<file path="src/rtl/trng_sched.sv">
// trng_sched: phase sequencer, word collector, reseed scheduler and
// repetition-count health test for the NLFSR-based TRNG datapath.
module trng_sched #(
  parameter int LOAD_CYCLES  = 80,
  parameter int INIT_CYCLES  = 160,
  parameter int WORD_W       = 32,
  parameter int RESEED_WORDS = 1024,
  parameter int RCT_LIMIT    = 32
) (
  input  logic              clk,
  input  logic              rst,
  input  logic              start,
  input  logic              stop,
  input  logic              warbler_i,
  output logic              load_en,
  output logic              init_en,
  output logic              run_en,
  output logic              nlfsr3_ce,
  output logic [WORD_W-1:0] word_o,
  output logic              word_valid,
  input  logic              word_ready,
  output logic              busy,
  output logic              health_fail
);

  localparam int CYC_MAX = (LOAD_CYCLES > INIT_CYCLES) ? LOAD_CYCLES : INIT_CYCLES;
  localparam int CYC_W   = $clog2(CYC_MAX + 1);
  localparam int BIT_W   = $clog2(WORD_W);
  localparam int XFER_W  = $clog2(RESEED_WORDS + 1);
  localparam int RUN_W   = $clog2(RCT_LIMIT + 1);

  localparam logic [CYC_W-1:0]  LOAD_LAST = CYC_W'(LOAD_CYCLES - 1);
  localparam logic [CYC_W-1:0]  INIT_LAST = CYC_W'(INIT_CYCLES - 1);
  localparam logic [BIT_W-1:0]  BIT_LAST  = BIT_W'(WORD_W - 1);
  localparam logic [XFER_W-1:0] XFER_LAST = XFER_W'(RESEED_WORDS - 1);
  localparam logic [RUN_W-1:0]  RUN_LIMIT = RUN_W'(RCT_LIMIT);

  typedef enum logic [2:0] {
    S_IDLE,
    S_LOAD,
    S_INIT,
    S_RUN,
    S_STALL,
    S_FAIL
  } state_t;

  state_t            r_state, w_next;
  logic [CYC_W-1:0]  r_cyc_cnt, w_cyc_next;
  logic [BIT_W-1:0]  r_bit_cnt, w_bit_next;
  logic [XFER_W-1:0] r_xfer_cnt, w_xfer_next;
  logic [RUN_W-1:0]  r_run_cnt, w_run_next;
  logic [WORD_W-1:0] r_shift, w_shift_next;
  logic [WORD_W-1:0] r_word, w_hold_src;
  logic              r_valid, w_hold_ld;
  logic              r_load_en, r_init_en, r_run_en, r_ce, r_busy, r_health_fail;

  logic              w_accept;
  logic              w_word_done;
  logic              w_xfer_last;
  logic              w_fail_entry;
  logic [WORD_W-1:0] w_shift_in;
  logic [RUN_W-1:0]  w_run_inc;

  assign w_accept    = r_valid & word_ready;
  assign w_word_done = (r_bit_cnt == BIT_LAST);
  assign w_xfer_last = (r_xfer_cnt == XFER_LAST);
  assign w_shift_in  = {warbler_i, r_shift[WORD_W-1:1]};
  // The MSB of the shift register is always the most recently collected bit,
  // so the run length carries across word boundaries and stalls.
  assign w_run_inc   = ((r_run_cnt != '0) && (warbler_i == r_shift[WORD_W-1]))
                       ? r_run_cnt + RUN_W'(1) : RUN_W'(1);

  // NOTE: every signal written here gets a default first, so no path leaves
  // one unassigned and no latch is inferred.
  always_comb begin
    w_next       = r_state;
    w_cyc_next   = r_cyc_cnt;
    w_bit_next   = r_bit_cnt;
    w_xfer_next  = r_xfer_cnt;
    w_run_next   = r_run_cnt;
    w_shift_next = r_shift;
    w_hold_ld    = 1'b0;
    w_hold_src   = r_shift;

    case (r_state)
      S_IDLE: begin
        if (start && !stop) w_next = S_LOAD;
      end
      S_LOAD: begin
        if (stop) begin
          w_next = S_IDLE;
        end else if (r_cyc_cnt == LOAD_LAST) begin
          w_next     = S_INIT;
          w_cyc_next = '0;
        end else begin
          w_cyc_next = r_cyc_cnt + CYC_W'(1);
        end
      end
      S_INIT: begin
        if (stop) begin
          w_next = S_IDLE;
        end else if (r_cyc_cnt == INIT_LAST) begin
          w_next     = S_RUN;
          w_cyc_next = '0;
        end else begin
          w_cyc_next = r_cyc_cnt + CYC_W'(1);
        end
      end
      S_RUN: begin
        w_shift_next = w_shift_in;
        w_run_next   = w_run_inc;
        w_bit_next   = w_word_done ? '0 : r_bit_cnt + BIT_W'(1);
        if (w_run_inc == RUN_LIMIT) begin
          w_next = S_FAIL;
        end else if (stop) begin
          w_next = S_IDLE;
        end else if (w_word_done) begin
          if (!r_valid || w_accept) begin
            w_hold_ld  = 1'b1;
            w_hold_src = w_shift_in;
            if (w_xfer_last) begin
              w_next      = S_LOAD;
              w_xfer_next = '0;
            end else begin
              w_xfer_next = r_xfer_cnt + XFER_W'(1);
            end
          end else begin
            w_next = S_STALL;
          end
        end
      end
      S_STALL: begin
        if (stop) begin
          w_next = S_IDLE;
        end else if (w_accept) begin
          w_hold_ld = 1'b1;
          if (w_xfer_last) begin
            w_next      = S_LOAD;
            w_xfer_next = '0;
          end else begin
            w_next      = S_RUN;
            w_xfer_next = r_xfer_cnt + XFER_W'(1);
          end
        end
      end
      S_FAIL: begin
      end
      default: begin
        w_next = S_IDLE;
      end
    endcase

    // Partial words never survive a seeding pass, an abort or a failure.
    if (w_next != r_state) begin
      if (w_next == S_LOAD) begin
        w_shift_next = '0;
        w_bit_next   = '0;
        w_run_next   = '0;
        w_cyc_next   = '0;
      end else if (w_next == S_IDLE || w_next == S_FAIL) begin
        w_shift_next = '0;
        w_bit_next   = '0;
      end
    end
  end

  assign w_fail_entry = (w_next == S_FAIL) && (r_state != S_FAIL);

  // NOTE: sequential state uses non-blocking assignments so every register
  // samples the pre-edge values, independent of statement order.
  always_ff @(posedge clk or posedge rst) begin
    if (rst) begin
      r_state    <= S_IDLE;
      r_cyc_cnt  <= '0;
      r_bit_cnt  <= '0;
      r_xfer_cnt <= '0;
      r_run_cnt  <= '0;
      r_shift    <= '0;
    end else begin
      r_state    <= w_next;
      r_cyc_cnt  <= w_cyc_next;
      r_bit_cnt  <= w_bit_next;
      r_xfer_cnt <= w_xfer_next;
      r_run_cnt  <= w_run_next;
      r_shift    <= w_shift_next;
    end
  end

  always_ff @(posedge clk or posedge rst) begin
    if (rst) begin
      r_valid <= 1'b0;
      r_word  <= '0;
    end else if (w_fail_entry) begin
      r_valid <= 1'b0;
      r_word  <= '0;
    end else if (w_hold_ld) begin
      r_valid <= 1'b1;
      r_word  <= w_hold_src;
    end else if (w_accept) begin
      r_valid <= 1'b0;
    end
  end

  // Enables are registered from the next state so they align with it.
  always_ff @(posedge clk or posedge rst) begin
    if (rst) begin
      r_load_en     <= 1'b0;
      r_init_en     <= 1'b0;
      r_run_en      <= 1'b0;
      r_ce          <= 1'b0;
      r_busy        <= 1'b0;
      r_health_fail <= 1'b0;
    end else begin
      r_load_en     <= (w_next == S_LOAD);
      r_init_en     <= (w_next == S_INIT);
      r_run_en      <= (w_next == S_RUN) || (w_next == S_STALL);
      r_ce          <= (w_next == S_RUN);
      r_busy        <= (w_next != S_IDLE);
      r_health_fail <= (w_next == S_FAIL);
    end
  end

  assign load_en     = r_load_en;
  assign init_en     = r_init_en;
  assign run_en      = r_run_en;
  assign nlfsr3_ce   = r_ce;
  assign busy        = r_busy;
  assign health_fail = r_health_fail;
  assign word_o      = r_word;
  assign word_valid  = r_valid;

endmodule

</file>
<file path="config.mk">
export PLATFORM = ihp-sg13g2
export DESIGN_NAME = trng_sched
export DESIGN_NICKNAME = d
export VERILOG_FILES = /design/src/rtl/trng_sched.sv
export SDC_FILE = /design/constraint.sdc
export NUM_CORES = 1
export LEC_CHECK = 0
export BUFFER_PORTS_ARGS = -buffer_cell sg13g2_buf_2
export CORE_UTILIZATION = 63
export CTS_CLUSTER_DIAMETER = 80
export CTS_CLUSTER_SIZE = 7
export DETAILED_ROUTE_END_ITERATION = 10
export MAX_ROUTING_LAYER = Metal4
export PLACE_DENSITY_LB_ADDON = 0.08
export SLEW_MARGIN = 20
export SYNTH_ARGS = -nofsm -noshare
export SYNTH_HDL_FRONTEND = slang
export SYNTH_SLANG_ARGS = --single-unit
</file>
<file path="constraint.sdc">
create_clock -name clk -period 5.4 [get_ports clk]
set_clock_uncertainty 0.15 [all_clocks]
set_input_delay 0.27 -clock clk [delete_from_list [all_inputs] [get_ports clk]]
set_output_delay 0.27 -clock clk [all_outputs]
set_load 0.05 [all_outputs]
</file>
======== Word-level counts from Yosys, hierarchy flattened ========
Index checks and enable logic that the tools add are counted.
word-level totals
  output and inout port bits .............. 39
  word-level logic and storage cells ...... 118
  register bits ........................... 104
  input port bits ......................... 6
cells by class
  reduce and logical (&&, ||, !) cells .... 16
  bitwise logic cells ..................... 1
  $add $sub $neg .......................... 4
  equality and inequality tests ........... 24
  mux-type cells .......................... 59
operators with widths
  cell                                                    number
  two-way mux 32 bit                                      11
  two-way mux 11 bit                                      7
  two-way mux 8 bit                                       6
  two-way mux 3 bit                                       12
  two-way mux 5 bit                                       5
  two-way mux 6 bit                                       4
  one-hot mux 11 bit (2 select lines)                     1
  one-hot mux 3 bit (6 select lines)                      1
  one-hot mux 8 bit (2 select lines)                      1
  equality test 3 x 2 -> 1 bit (second input constant)    4
  equality test 3 bit (second input constant)             4
  != test 2 bit (second input constant)                   6
  adder 11 x 1 -> 11 bit (second input constant)          1
  equality test 11 x 10 -> 1 bit (second input constant)  1
  two-way mux 1 bit                                       9
  adder 8 x 1 -> 8 bit (second input constant)            1
  equality test 8 x 7 -> 1 bit (second input constant)    1
  equality test 8 bit (second input constant)             1
  AND reduction 7 bit                                     1
  adder 6 x 1 -> 6 bit (second input constant)            1
  equality test 3 x 1 -> 1 bit (second input constant)    2
  equality test 6 bit (second input constant)             1
  logical NOT 3 bit                                       2
  nonzero test 3 bit                                      2
  other kinds (13)                                        19

======== Depth between registers and ports, before layout ========
Gate-level depths: netlist (run 1).
  depth in word-level cells ............... 12
  gate-level depth with buffers ........... 10
  mapped depth without buffers ............ 6

======== Least setup slack after synthesis (run 1) ========
Ideal clock, no wire load.
  kind .................................... flip-flop to flip-flop
  from .................................... reg r_valid (netlist: word_valid)
  to ...................................... reg r_shift[26]
  setup slack ............................. 3.868 ns
  required time ........................... 5.127 ns
  clock period less this slack ............ 1.532 ns
  cell stages (with the launch flop) ...... 9
  setup time .............................. 0.123 ns
  buffers on the path ..................... 2
  data arrival time ....................... 1.260 ns
  path through ............................ dfrbpq_1 nand2b_1 or3_1 a21oi_1 a221oi_1 a221oi_1 buf_4 buf_8 a21oi_1
between the ends
  cells in the longest elaborated chain, start to end .. 12
  elaborated cells between the ends (all ways) .. 18
  classes of those cells .................. eq/ne: 3; mux: 10; bitwise: 1; reduce/logical: 4
RTL lines
  element                                                          line     RTL
  start: declaration                                               54       logic r_valid, w_hold_ld;
  start signal: assignment                                         191      r_valid <= 1'b0;
  start signal: assignment                                         194      r_valid <= 1'b0;
  start signal: assignment                                         197      r_valid <= 1'b1;
  AND 1 bit / logical NOT 1 bit (equally long branches)            64, 118
  logical OR 1 bit                                                 118      if (!r_valid || w_accept) begin
  two-way mux 3 bit                                                118
  two-way mux 3 bit                                                117      end else if (w_word_done) begin
  two-way mux 3 bit                                                115      end else if (stop) begin
  two-way mux 3 bit                                                113      if (w_run_inc == RUN_LIMIT) begin
  one-hot mux 3 bit (6 select lines) *                             85       case (r_state)
  equality test 3 bit / logical NOT 3 bit (equally long branches)  160      end else if (w_next == S_IDLE || w_next == S_FAIL) begin
  logical OR 1 bit                                                 160
  two-way mux 32 bit                                               160
  two-way mux 32 bit                                               155      if (w_next == S_LOAD) begin
  two-way mux 32 bit *                                             154      if (w_next != r_state) begin
  named net w_shift_next[26]                                       52       logic [WORD_W-1:0] r_shift, w_shift_next;
  end signal: assignment                                           185      r_shift <= w_shift_next;
  end: declaration                                                 52
Mark *: on every way through the listed nets, which the timed path passes. The rest lies on a longest branch.
A chain may end at the register's enable or synchronous reset.

======== Worst setup path after layout (run 1) ========
  from .................................... reg r_xfer_cnt[4]
  to ...................................... reg r_shift[11]
between the ends
  cells in the longest elaborated chain, start to end .. 12
  elaborated cells between the ends (all ways) .. 18
  classes of those cells .................. eq/ne: 4; mux: 12; reduce/logical: 2
RTL lines
  element                                                          line  RTL
  start: declaration                                               50    logic [XFER_W-1:0] r_xfer_cnt, w_xfer_next;
  start signal: assignment                                         183   r_xfer_cnt <= w_xfer_next;
  equality test 11 x 10 -> 1 bit *                                 66    assign w_xfer_last = (r_xfer_cnt == XFER_LAST);
  two-way mux 3 bit                                                121   if (w_xfer_last) begin
  two-way mux 3 bit                                                118
  two-way mux 3 bit                                                117
  two-way mux 3 bit                                                115
  two-way mux 3 bit                                                113
  one-hot mux 3 bit (6 select lines) *                             85
  equality test 3 bit / logical NOT 3 bit (equally long branches)  160
  logical OR 1 bit                                                 160
  two-way mux 32 bit                                               160
  two-way mux 32 bit                                               155
  two-way mux 32 bit *                                             154
  named net w_shift_next[11]                                       52
Marks and branches as above.

==> results.sh, run 1 <==
export IMPL_finalHoldViolCount=0
export IMPL_clock_sinks=104
export IMPL_cp_cell_sequence="nand4_1 > or4_1 > a221oi_1 > o21ai_1 > a221oi_1 > buf_1 > buf_1 > buf_1 > a21oi_1"
export IMPL_worst_path_buf_inv=3
export IMPL_min_delay_path_depth=2
export IMPL_netlist_instances=537
export IMPL_finalSetupViolations=0
export IMPL_status="complete, but fails checks"
export IMPL_p_leak_uw=0.302
export IMPL_num_tap_cells=0
export IMPL_layout_drive_gt1_share=0.105
export IMPL_post_route_min_period_ns=2.24
export IMPL_grt_pass1_wl_mm=24.2
export IMPL_synth_area_leaders="dfrbpq_1 56%, a21oi_1 6.7%, nand2_1 6.7%, nor2_1 4.1%, a22oi_1 3.8%"
export IMPL_dp_hpwl_mm=11.1
export IMPL_postCtsSetupBuffers=0
export IMPL_start_util=0.651
export IMPL_final_antenna_net_count=0
export IMPL_synth_cell_types=34
export IMPL_avgViaCountPerCell=6.38
export IMPL_drt_iter0_drc=254
export IMPL_holdCritStartpoint="r_xfer_cnt[10]"
export IMPL_cts_tree="built"
export IMPL_reg2reg_from="r_xfer_cnt[4]"
export IMPL_worstSetupStartpointType="flop"
export IMPL_rsz0062_at_grt="false"
export IMPL_synth_main_ff_cell="dfrbpq_1"
export IMPL_power_uw=1570
export IMPL_ff2ff_setup_slack_ns=3.16
export IMPL_clk_latency_ns=0.34
export IMPL_avgSynthCellArea_sq_um=17.1
export IMPL_dr_wl_metal3_mm=6.27
export IMPL_drt_wl_total_mm=14.6
export IMPL_syn_cell_area_sq_um=9160
export IMPL_fin_ws_ns=3.16
export IMPL_design_die_area_sq_um=24200
export IMPL_ios=45
export IMPL_crit_reg2reg_capture="r_shift[11]"
export IMPL_netlist_top_cells_count="104 x dfrbpq_1, 84 x nand2_1, 68 x a21oi_1"
export IMPL_slew_violations=0
export IMPL_fin_crit_sh=0.416
export IMPL_dr_pass1_iters=5
export IMPL_path_clk_slew_ns=0.04
export IMPL_die_y_um=156
export IMPL_worst_pin_slew_ns=0.497
export IMPL_yosysTopAreaCell="dfrbpq_1"
export IMPL_syn_to_final_growth_pct=9.63
export IMPL_critPathArrivalTime_ns=2.31
export IMPL_timing_fmax_ghz=0.446
export IMPL_finalNetCount=626
export IMPL_wl_metal2_mm=7.92
export IMPL_grt_overflow=0
export IMPL_drv_fanout=1
export IMPL_crit_family="compound AO/OA/AOI/OAI gates"
export IMPL_numCtsBuffers=17
export IMPL_slowest_stage="a221oi_1"
export IMPL_grt_max_degree=17
export IMPL_vias=3996
export IMPL_yosysMostFrequentCell="dfrbpq_1"
export IMPL_yosys_warnings=1
export IMPL_drc_errors=0
export IMPL_peakVddDrop_uv=2670
export IMPL_cts_root_buf="buf_4"
export IMPL_htree_levels=4
export IMPL_finalSetupTns_ns=0
export IMPL_cp_slowest_stage_delay_ns=0.46
export IMPL_path_class="reg2reg"
export IMPL_hp_class="reg2reg"
export IMPL_gr_usage_all_layers=0.118
export IMPL_place_port_buffers=44
export IMPL_antenna_found_initial=0
export IMPL_ys_ff_latch=104
export IMPL_wl_per_cell_um=23.4
export IMPL_gp_congestion=0.585
export IMPL_core_sq_um=14100
export IMPL_dr_wl_metal4_um=431
export IMPL_whs_ns=0.120
export IMPL_cts_buffer_depth=2
export IMPL_path_common_cell="buf_1"
export IMPL_slew_headroom=0.802
export IMPL_grt_pass1_vias=3957
export IMPL_power_density_nw_per_um2=156
export IMPL_syn_num_nets=543
export IMPL_violations="fanout limit"
export IMPL_drv_cap=0
export IMPL_die_width_um=156
export IMPL_reg2reg_depth=9
export IMPL_hold_end="r_xfer_cnt[10]"
export IMPL_pre_cts_slack_ns=3.15
export IMPL_worstSetupEndpointType="flop"
export IMPL_crit_fanout=8
export IMPL_synthDominantCellAreaShare=0.556
export IMPL_std_cell_rows=31
export IMPL_yosysSeqAreaShare=0.556
export IMPL_diodes=0
export IMPL_critPathRequiredTime_ns=5.47
-- through the flow --
stage	util	cell area [sq um]	cells
2_1_floorplan	-	9160	537
3_3_place_gp	0.682	9590	600
3_5_place_dp	0.682	9590	600
4_1_cts	0.714	10000	626
5_1_grt	0.714	10000	626
6_report	0.714	10000	626
-- state kept, by name, indices dropped and copies added, names as in the netlist, 3 cells and up --
name	flops
r_run_cnt	6
r_state	3
r_bit_cnt	5
r_cyc_cnt	8
r_xfer_cnt	11
word_o	32
r_shift	32
-- cell usage in the layout, fill, tap and decap left out, types with 6 or more instances in the layout --
master,count
nand4_1,6
nor2_1,52
nor3_1,14
dfrbpq_1,104
nand3_1,9
a21oi_1,68
buf_1,60
nand2b_1,7
xnor2_1,13
buf_8,16
and2_1,10
inv_1,16
nand2_1,84
buf_2,44
a22oi_1,32
nor2b_1,33
xor2_1,16
-- report_power, final --
group	internal [uW]	switching [uW]
clock network	228	179
registers	1070	11.5
logic	28.6	57.8
total	1320	248
-- worst max path at each step --
stage	cells past startpoint	startpoint	end
floorplan	1	rst	busy
global placement	9	r_xfer_cnt[4]	r_shift[13]
detailed placement	9	r_xfer_cnt[3]	r_shift[11]
CTS	9	r_xfer_cnt[3]	r_shift[11]
global route	9	r_xfer_cnt[3]	r_shift[10]
finish	9	r_xfer_cnt[4]	r_shift[11]
-- layout make-up --
class	count	area, sq um
clock buffers	17	392
inverters	8	43.5
repair buffers	105	851
flip-flops and latches	104	5090
clock inverters	8	43.5
fillers	656	4020
multi-input cells	384	3620
-- layer usage --
layer,GRT usage,vias up,part of all wire
Metal1,-,2078,-
Metal2,0.218,1817,0.54
Metal3,0.131,101,0.43
Metal4,0.00170,0,0.029
Metal5,-,-,0
-- logic make-up after synthesis --
| group | share of synthesized area |
|---|---|
| compound gates | 0.122 |
| buf+inv | 0.0489 |
| flops | 0.556 |
| xor+xnor | 0.0460 |
| mux | 0.00396 |
| simple gates | 0.222 |
-- worst reg2reg max path: stages (launching register included) --
cell	delay (ns)
dfrbpq_1	0.22
nand4_1	0.18
or4_1	0.27
a221oi_1	0.18
o21ai_1	0.11
a221oi_1	0.46
buf_1	0.21
buf_1	0.13
buf_1	0.15
a21oi_1	0.06
-- repair_timing --
action | CTS | global route
hold endpoints to repair | 1 | 0
hold buffers | 1 | 0
resized for setup | 0 | 0
No activity file was read; power rests on OpenSTA's default activity.
==> run 2, diff against run 1 <==
- CORE_UTILIZATION: 63 -> 59
- clock period: 5.4 -> 2.2 ns (I/O delays scaled with it)
==> run 2 against run 1 <==
The flow still finishes with violations (fanout limit). Global-route usage is 0.56 points lower. Sequential share of layout area is 0.34 points lower. Via count is 0.10% higher. Final area is 0.67% higher. Register-to-register slack worse by 2.9 ns. Non-clock buffer count is 6 higher. Critical endpoint is now r_bit_cnt[3]. Largest power group unchanged.
==> results.sh, run 2 (synthesized netlist as in run 1, its figures left out) <==
export IMPL_place_port_buffers=44
export IMPL_grt_pass1_wl_mm=24.6
export IMPL_finalNetCount=632
export IMPL_avgViaCountPerCell=6.33
export IMPL_antenna_found_initial=0
export IMPL_cts_tree="built"
export IMPL_fin_crit_sh=0.868
export IMPL_dr_pass1_iters=4
export IMPL_cts_buffer_depth=2
export IMPL_critPathRequiredTime_ns=2.27
export IMPL_slew_violations=0
export IMPL_gr_usage_all_layers=0.113
export IMPL_hp_class="in2reg"
export IMPL_design_die_area_sq_um=25500
export IMPL_grt_pass1_vias=3974
export IMPL_mostFrequentLayoutCells="104 x dfrbpq_1, 84 x nand2_1, 68 x a21oi_1"
export IMPL_final_antenna_net_count=0
export IMPL_gp_congestion=0.581
export IMPL_rsz0062_at_grt="false"
export IMPL_num_tap_cells=0
export IMPL_clk_latency_ns=0.34
export IMPL_wl_per_cell_um=23.5
export IMPL_dp_hpwl_mm=11.1
export IMPL_std_cell_rows=32
export IMPL_finalHoldViolCount=0
export IMPL_post_cts_resized=0
export IMPL_p_leak_uw=0.360
export IMPL_drc_errors=0
export IMPL_start_util=0.609
export IMPL_worst_pin_slew_ns=0.344
export IMPL_core_sq_um=15000
export IMPL_finalSetupTns_ns=0
export IMPL_peakVddDrop_uv=7340
export IMPL_path_class="reg2reg"
export IMPL_diodes=0
export IMPL_postCtsSetupBuffers=0
export IMPL_grt_overflow=0
export IMPL_ios=45
export IMPL_cts_root_buf="buf_4"
export IMPL_final_common_cell="dfrbpq_1"
export IMPL_finalSetupViolations=0
export IMPL_grt_max_degree=17
export IMPL_critPathArrivalTime_ns=1.98
export IMPL_timing_fmax_ghz=0.524
export IMPL_worstSetupStartpointType="flop"
export IMPL_die_width_um=160
export IMPL_status="complete, but fails checks"
export IMPL_numCtsBuffers=17
export IMPL_post_route_min_period_ns=1.91
export IMPL_drt_wl_total_mm=14.9
export IMPL_violations="fanout limit"
export IMPL_power_density_nw_per_um2=383
export IMPL_final_util=0.672
export IMPL_syn_to_final_growth_pct=10.4
export IMPL_path_clk_slew_ns=0.04
export IMPL_htree_levels=4
export IMPL_slew_headroom=0.863
export IMPL_layout_drive_gt1_share=0.109
export IMPL_drv_fanout=1
export IMPL_crit_fanout=8
export IMPL_drv_cap=0
export IMPL_worstSetupEndpointType="flop"
export IMPL_drt_iter0_drc=236
export IMPL_vias=4000
export IMPL_die_y_um=160
export IMPL_clock_sinks=104
run 2: layout make-up:
cell class / count / area (sq um)
clock buffers: 17 / 392
clock inverters: 8 / 43.5
fillers: 733 / 4930
inverters: 8 / 45.4
multi-input cells: 384 / 3620
flip-flops and latches: 104 / 5090
repair buffers: 111 / 916
run 2: stage by stage:
step / setup WS [ns] / cells / power [uW] / cell area, sq um / hold slack [ns]
CTS: 0.307 / 632 / 3890 / 10100 / 0.00214
global route: 0.0925 / 632 / 3980 / 10100 / 0.0223
floorplan: 0.668 / 537 / 2840 / 9160 / 0.0631
global placement: 0.367 / 604 / 2880 / 9630 / 0.103
finish: 0.291 / 632 / 3880 / 10100 / 0.00986
detailed placement: 0.319 / 604 / 2880 / 9630 / 0.108
run 2: path summary, 6_finish.rpt:
kind | slack, ns | from | to | depth (start not counted)
min in group asynchronous | 0.28 | rst | r_shift[1] | 3
max in group asynchronous | 1.01 | rst | r_shift[26] | 6
worst max register to register | 0.29 | r_xfer_cnt[0] | r_bit_cnt[3] | 8
worst min register to register | 0.11 | r_xfer_cnt[10] | r_xfer_cnt[10] | 2
worst max-delay path | 0.29 | r_xfer_cnt[0] | r_bit_cnt[3] | 8
worst min-delay path | 0.01 | word_ready | word_valid | 4
run 2: power by group:
part           total, uW  switching, uW  internal, uW
Clock               1020            457           560
Sequential          2640           26.3          2620
Combinational        216            143          73.2
run 2: repair_timing:
| item | 4_1_cts | 5_1_grt |
|---|---|---|
| hold buffers | 3 | 0 |
| setup endpoints to repair | 0 | 0 |
| hold endpoints to repair | 7 | 0 |
run 2: per-layer routing:
layer | wire length [um] | track usage
Metal3 | 6220 | 0.119
Metal2 | 8460 | 0.217
Metal5 | 0 | -
Metal4 | 205 | 0
run 2: worst max-delay path, stage by stage (launching register included):
cell      delay (ns)
dfrbpq_1        0.22
nand3_1         0.19
or4_1           0.28
a221oi_1        0.17
o21ai_1         0.11
a221oi_1        0.22
buf_1           0.21
buf_1           0.19
nor2_1          0.07
==> run 3, diff against run 2 <==
- MAX_ROUTING_LAYER: Metal4 -> default
- SLEW_MARGIN: 20 -> default
==> run 3 against run 2 <==
The run still ends with fanout limit unresolved. Largest cell class unchanged. Wire length grew 0.28%. Non-clock buffer count is the same. Critical endpoint unchanged. Via count grew 0.58%. Highest routed layer unchanged. Sequential share of layout area is the same. Critical path type unchanged. Hold slack lost 0.0017 ns. Cell count is the same.
==> results.sh, run 3 (synthesized netlist as in run 1, its figures left out) <==
export IMPL_final_common_cell="dfrbpq_1"
export IMPL_gr_usage_all_layers=0.0811
export IMPL_worst_pin_slew_ns=0.360
export IMPL_layout_drive_gt1_share=0.109
export IMPL_cts_root_buf="buf_4"
export IMPL_gp_congestion=0.471
export IMPL_final_antenna_net_count=0
export IMPL_drv_fanout=1
export IMPL_worstSetupEndpointType="flop"
export IMPL_peakVddDrop_uv=7360
export IMPL_dp_hpwl_mm=11.1
export IMPL_min_delay_path_depth=4
export IMPL_timing_fmax_ghz=0.520
export IMPL_drv_cap=0
export IMPL_post_route_min_period_ns=1.92
export IMPL_antenna_found_initial=0
export IMPL_power_density_nw_per_um2=383
export IMPL_ios=45
export IMPL_die_y_um=160
export IMPL_finalHoldViolCount=0
export IMPL_fillers=733
export IMPL_dr_pass1_iters=4
export IMPL_dr_wl_metal4_um=136
export IMPL_cts_tree="built"
export IMPL_reg2reg_depth=8
export IMPL_clk_latency_ns=0.34
export IMPL_num_tap_cells=0
export IMPL_slew_violations=0
export IMPL_numCtsBuffers=17
export IMPL_drc_errors=0
export IMPL_dr_wl_metal3_mm=6.23
export IMPL_violations="fanout limit"
export IMPL_status="complete, but fails checks"
export IMPL_pre_cts_slack_ns=0.319
export IMPL_hp_class="in2reg"
export IMPL_path_class="reg2reg"
export IMPL_start_util=0.609
export IMPL_slew_headroom=0.856
export IMPL_die_width_um=160
export IMPL_critPathArrivalTime_ns=1.99
export IMPL_postCtsSetupBuffers=0
export IMPL_finalSetupTns_ns=0
export IMPL_finalNetCount=632
export IMPL_mostFrequentLayoutCells="104 x dfrbpq_1, 84 x nand2_1, 68 x a21oi_1"
export IMPL_post_cts_resized=0
export IMPL_avgViaCountPerCell=6.37
export IMPL_crit_fanout=8
export IMPL_fin_ws_ns=0.276
export IMPL_drt_iter0_drc=210
export IMPL_core_sq_um=15000
export IMPL_critPathRequiredTime_ns=2.27
export IMPL_syn_to_final_growth_pct=10.4
export IMPL_fin_crit_sh=0.875
export IMPL_rsz0062_at_grt="false"
export IMPL_drt_wl_total_mm=14.9
export IMPL_holdBufCountCts=3
export IMPL_wl_per_cell_um=23.6
export IMPL_vias=4023
export IMPL_clock_sinks=104
export IMPL_wl_metal2_mm=8.56
export IMPL_worstSetupStartpointType="flop"
export IMPL_design_die_area_sq_um=25500
export IMPL_grt_pass1_vias=3943
export IMPL_p_leak_uw=0.360
export IMPL_htree_levels=4
export IMPL_path_clk_slew_ns=0.04
export IMPL_finalSetupViolations=0
export IMPL_std_cell_rows=32
export IMPL_cts_buffer_depth=2
export IMPL_diodes=0
export IMPL_place_port_buffers=44
export IMPL_grt_max_degree=17
export IMPL_grt_pass1_wl_mm=24.6
export IMPL_grt_overflow=0
run 3: stage by stage:
stage	hold slack (ns)	power [uW]	area (sq um)	util	instances
after floorplan	0.0631	2840	9160	-	537
after global placement	0.103	2880	9630	0.640	604
final	0.00815	3880	10100	0.672	632
after detailed placement	0.108	2880	9630	0.640	604
after CTS	0.00214	3890	10100	0.672	632
after global routing	0.0223	3990	10100	0.672	632
run 3: worst paths after layout:
kind | from | endpoint | slack, ns
worst max-delay path | r_xfer_cnt[0] | r_bit_cnt[3] | 0.28
worst min-delay path | word_ready | word_valid | 0.008
worst max register to register | r_xfer_cnt[0] | r_bit_cnt[3] | 0.28
worst min register to register | r_xfer_cnt[10] | r_xfer_cnt[10] | 0.11
max in group asynchronous | rst | r_shift[27] | 1.00
min in group asynchronous | rst | r_shift[1] | 0.27
run 3: critical path: stages, from the launching register on:
cell and delay, ns:
dfrbpq_1 0.22, nand3_1 0.18, or4_1 0.28, a221oi_1 0.17, o21ai_1 0.11, a221oi_1 0.22
buf_1 0.21, buf_1 0.19, nor2_1 0.08
run 3: layout make-up:
class | count | area (sq um) | area share
Clock inverter | 8 | 43.5 | 0.00431
Clock buffer | 17 | 392 | 0.0388
Multi-Input combinational cell | 384 | 3620 | 0.358
Sequential cell | 104 | 5090 | 0.504
Timing Repair Buffer | 111 | 916 | 0.0906
Inverter | 8 | 45.4 | 0.00449
run 3: per-layer routing:
metal	up-vias	track usage	share of wire
Metal1	2091	-	-
Metal2	1888	0.219	0.57
Metal3	44	0.118	0.42
Metal4	0	0	0.0091
Metal5	-	0	0
run 3: where the power goes:
| group | internal (uW) | switching [uW] | total (uW) |
|---|---|---|---|
| sequential | 2620 | 26.2 | 2640 |
| combinational | 73.2 | 143 | 216 |
| clock | 560 | 458 | 1020 |
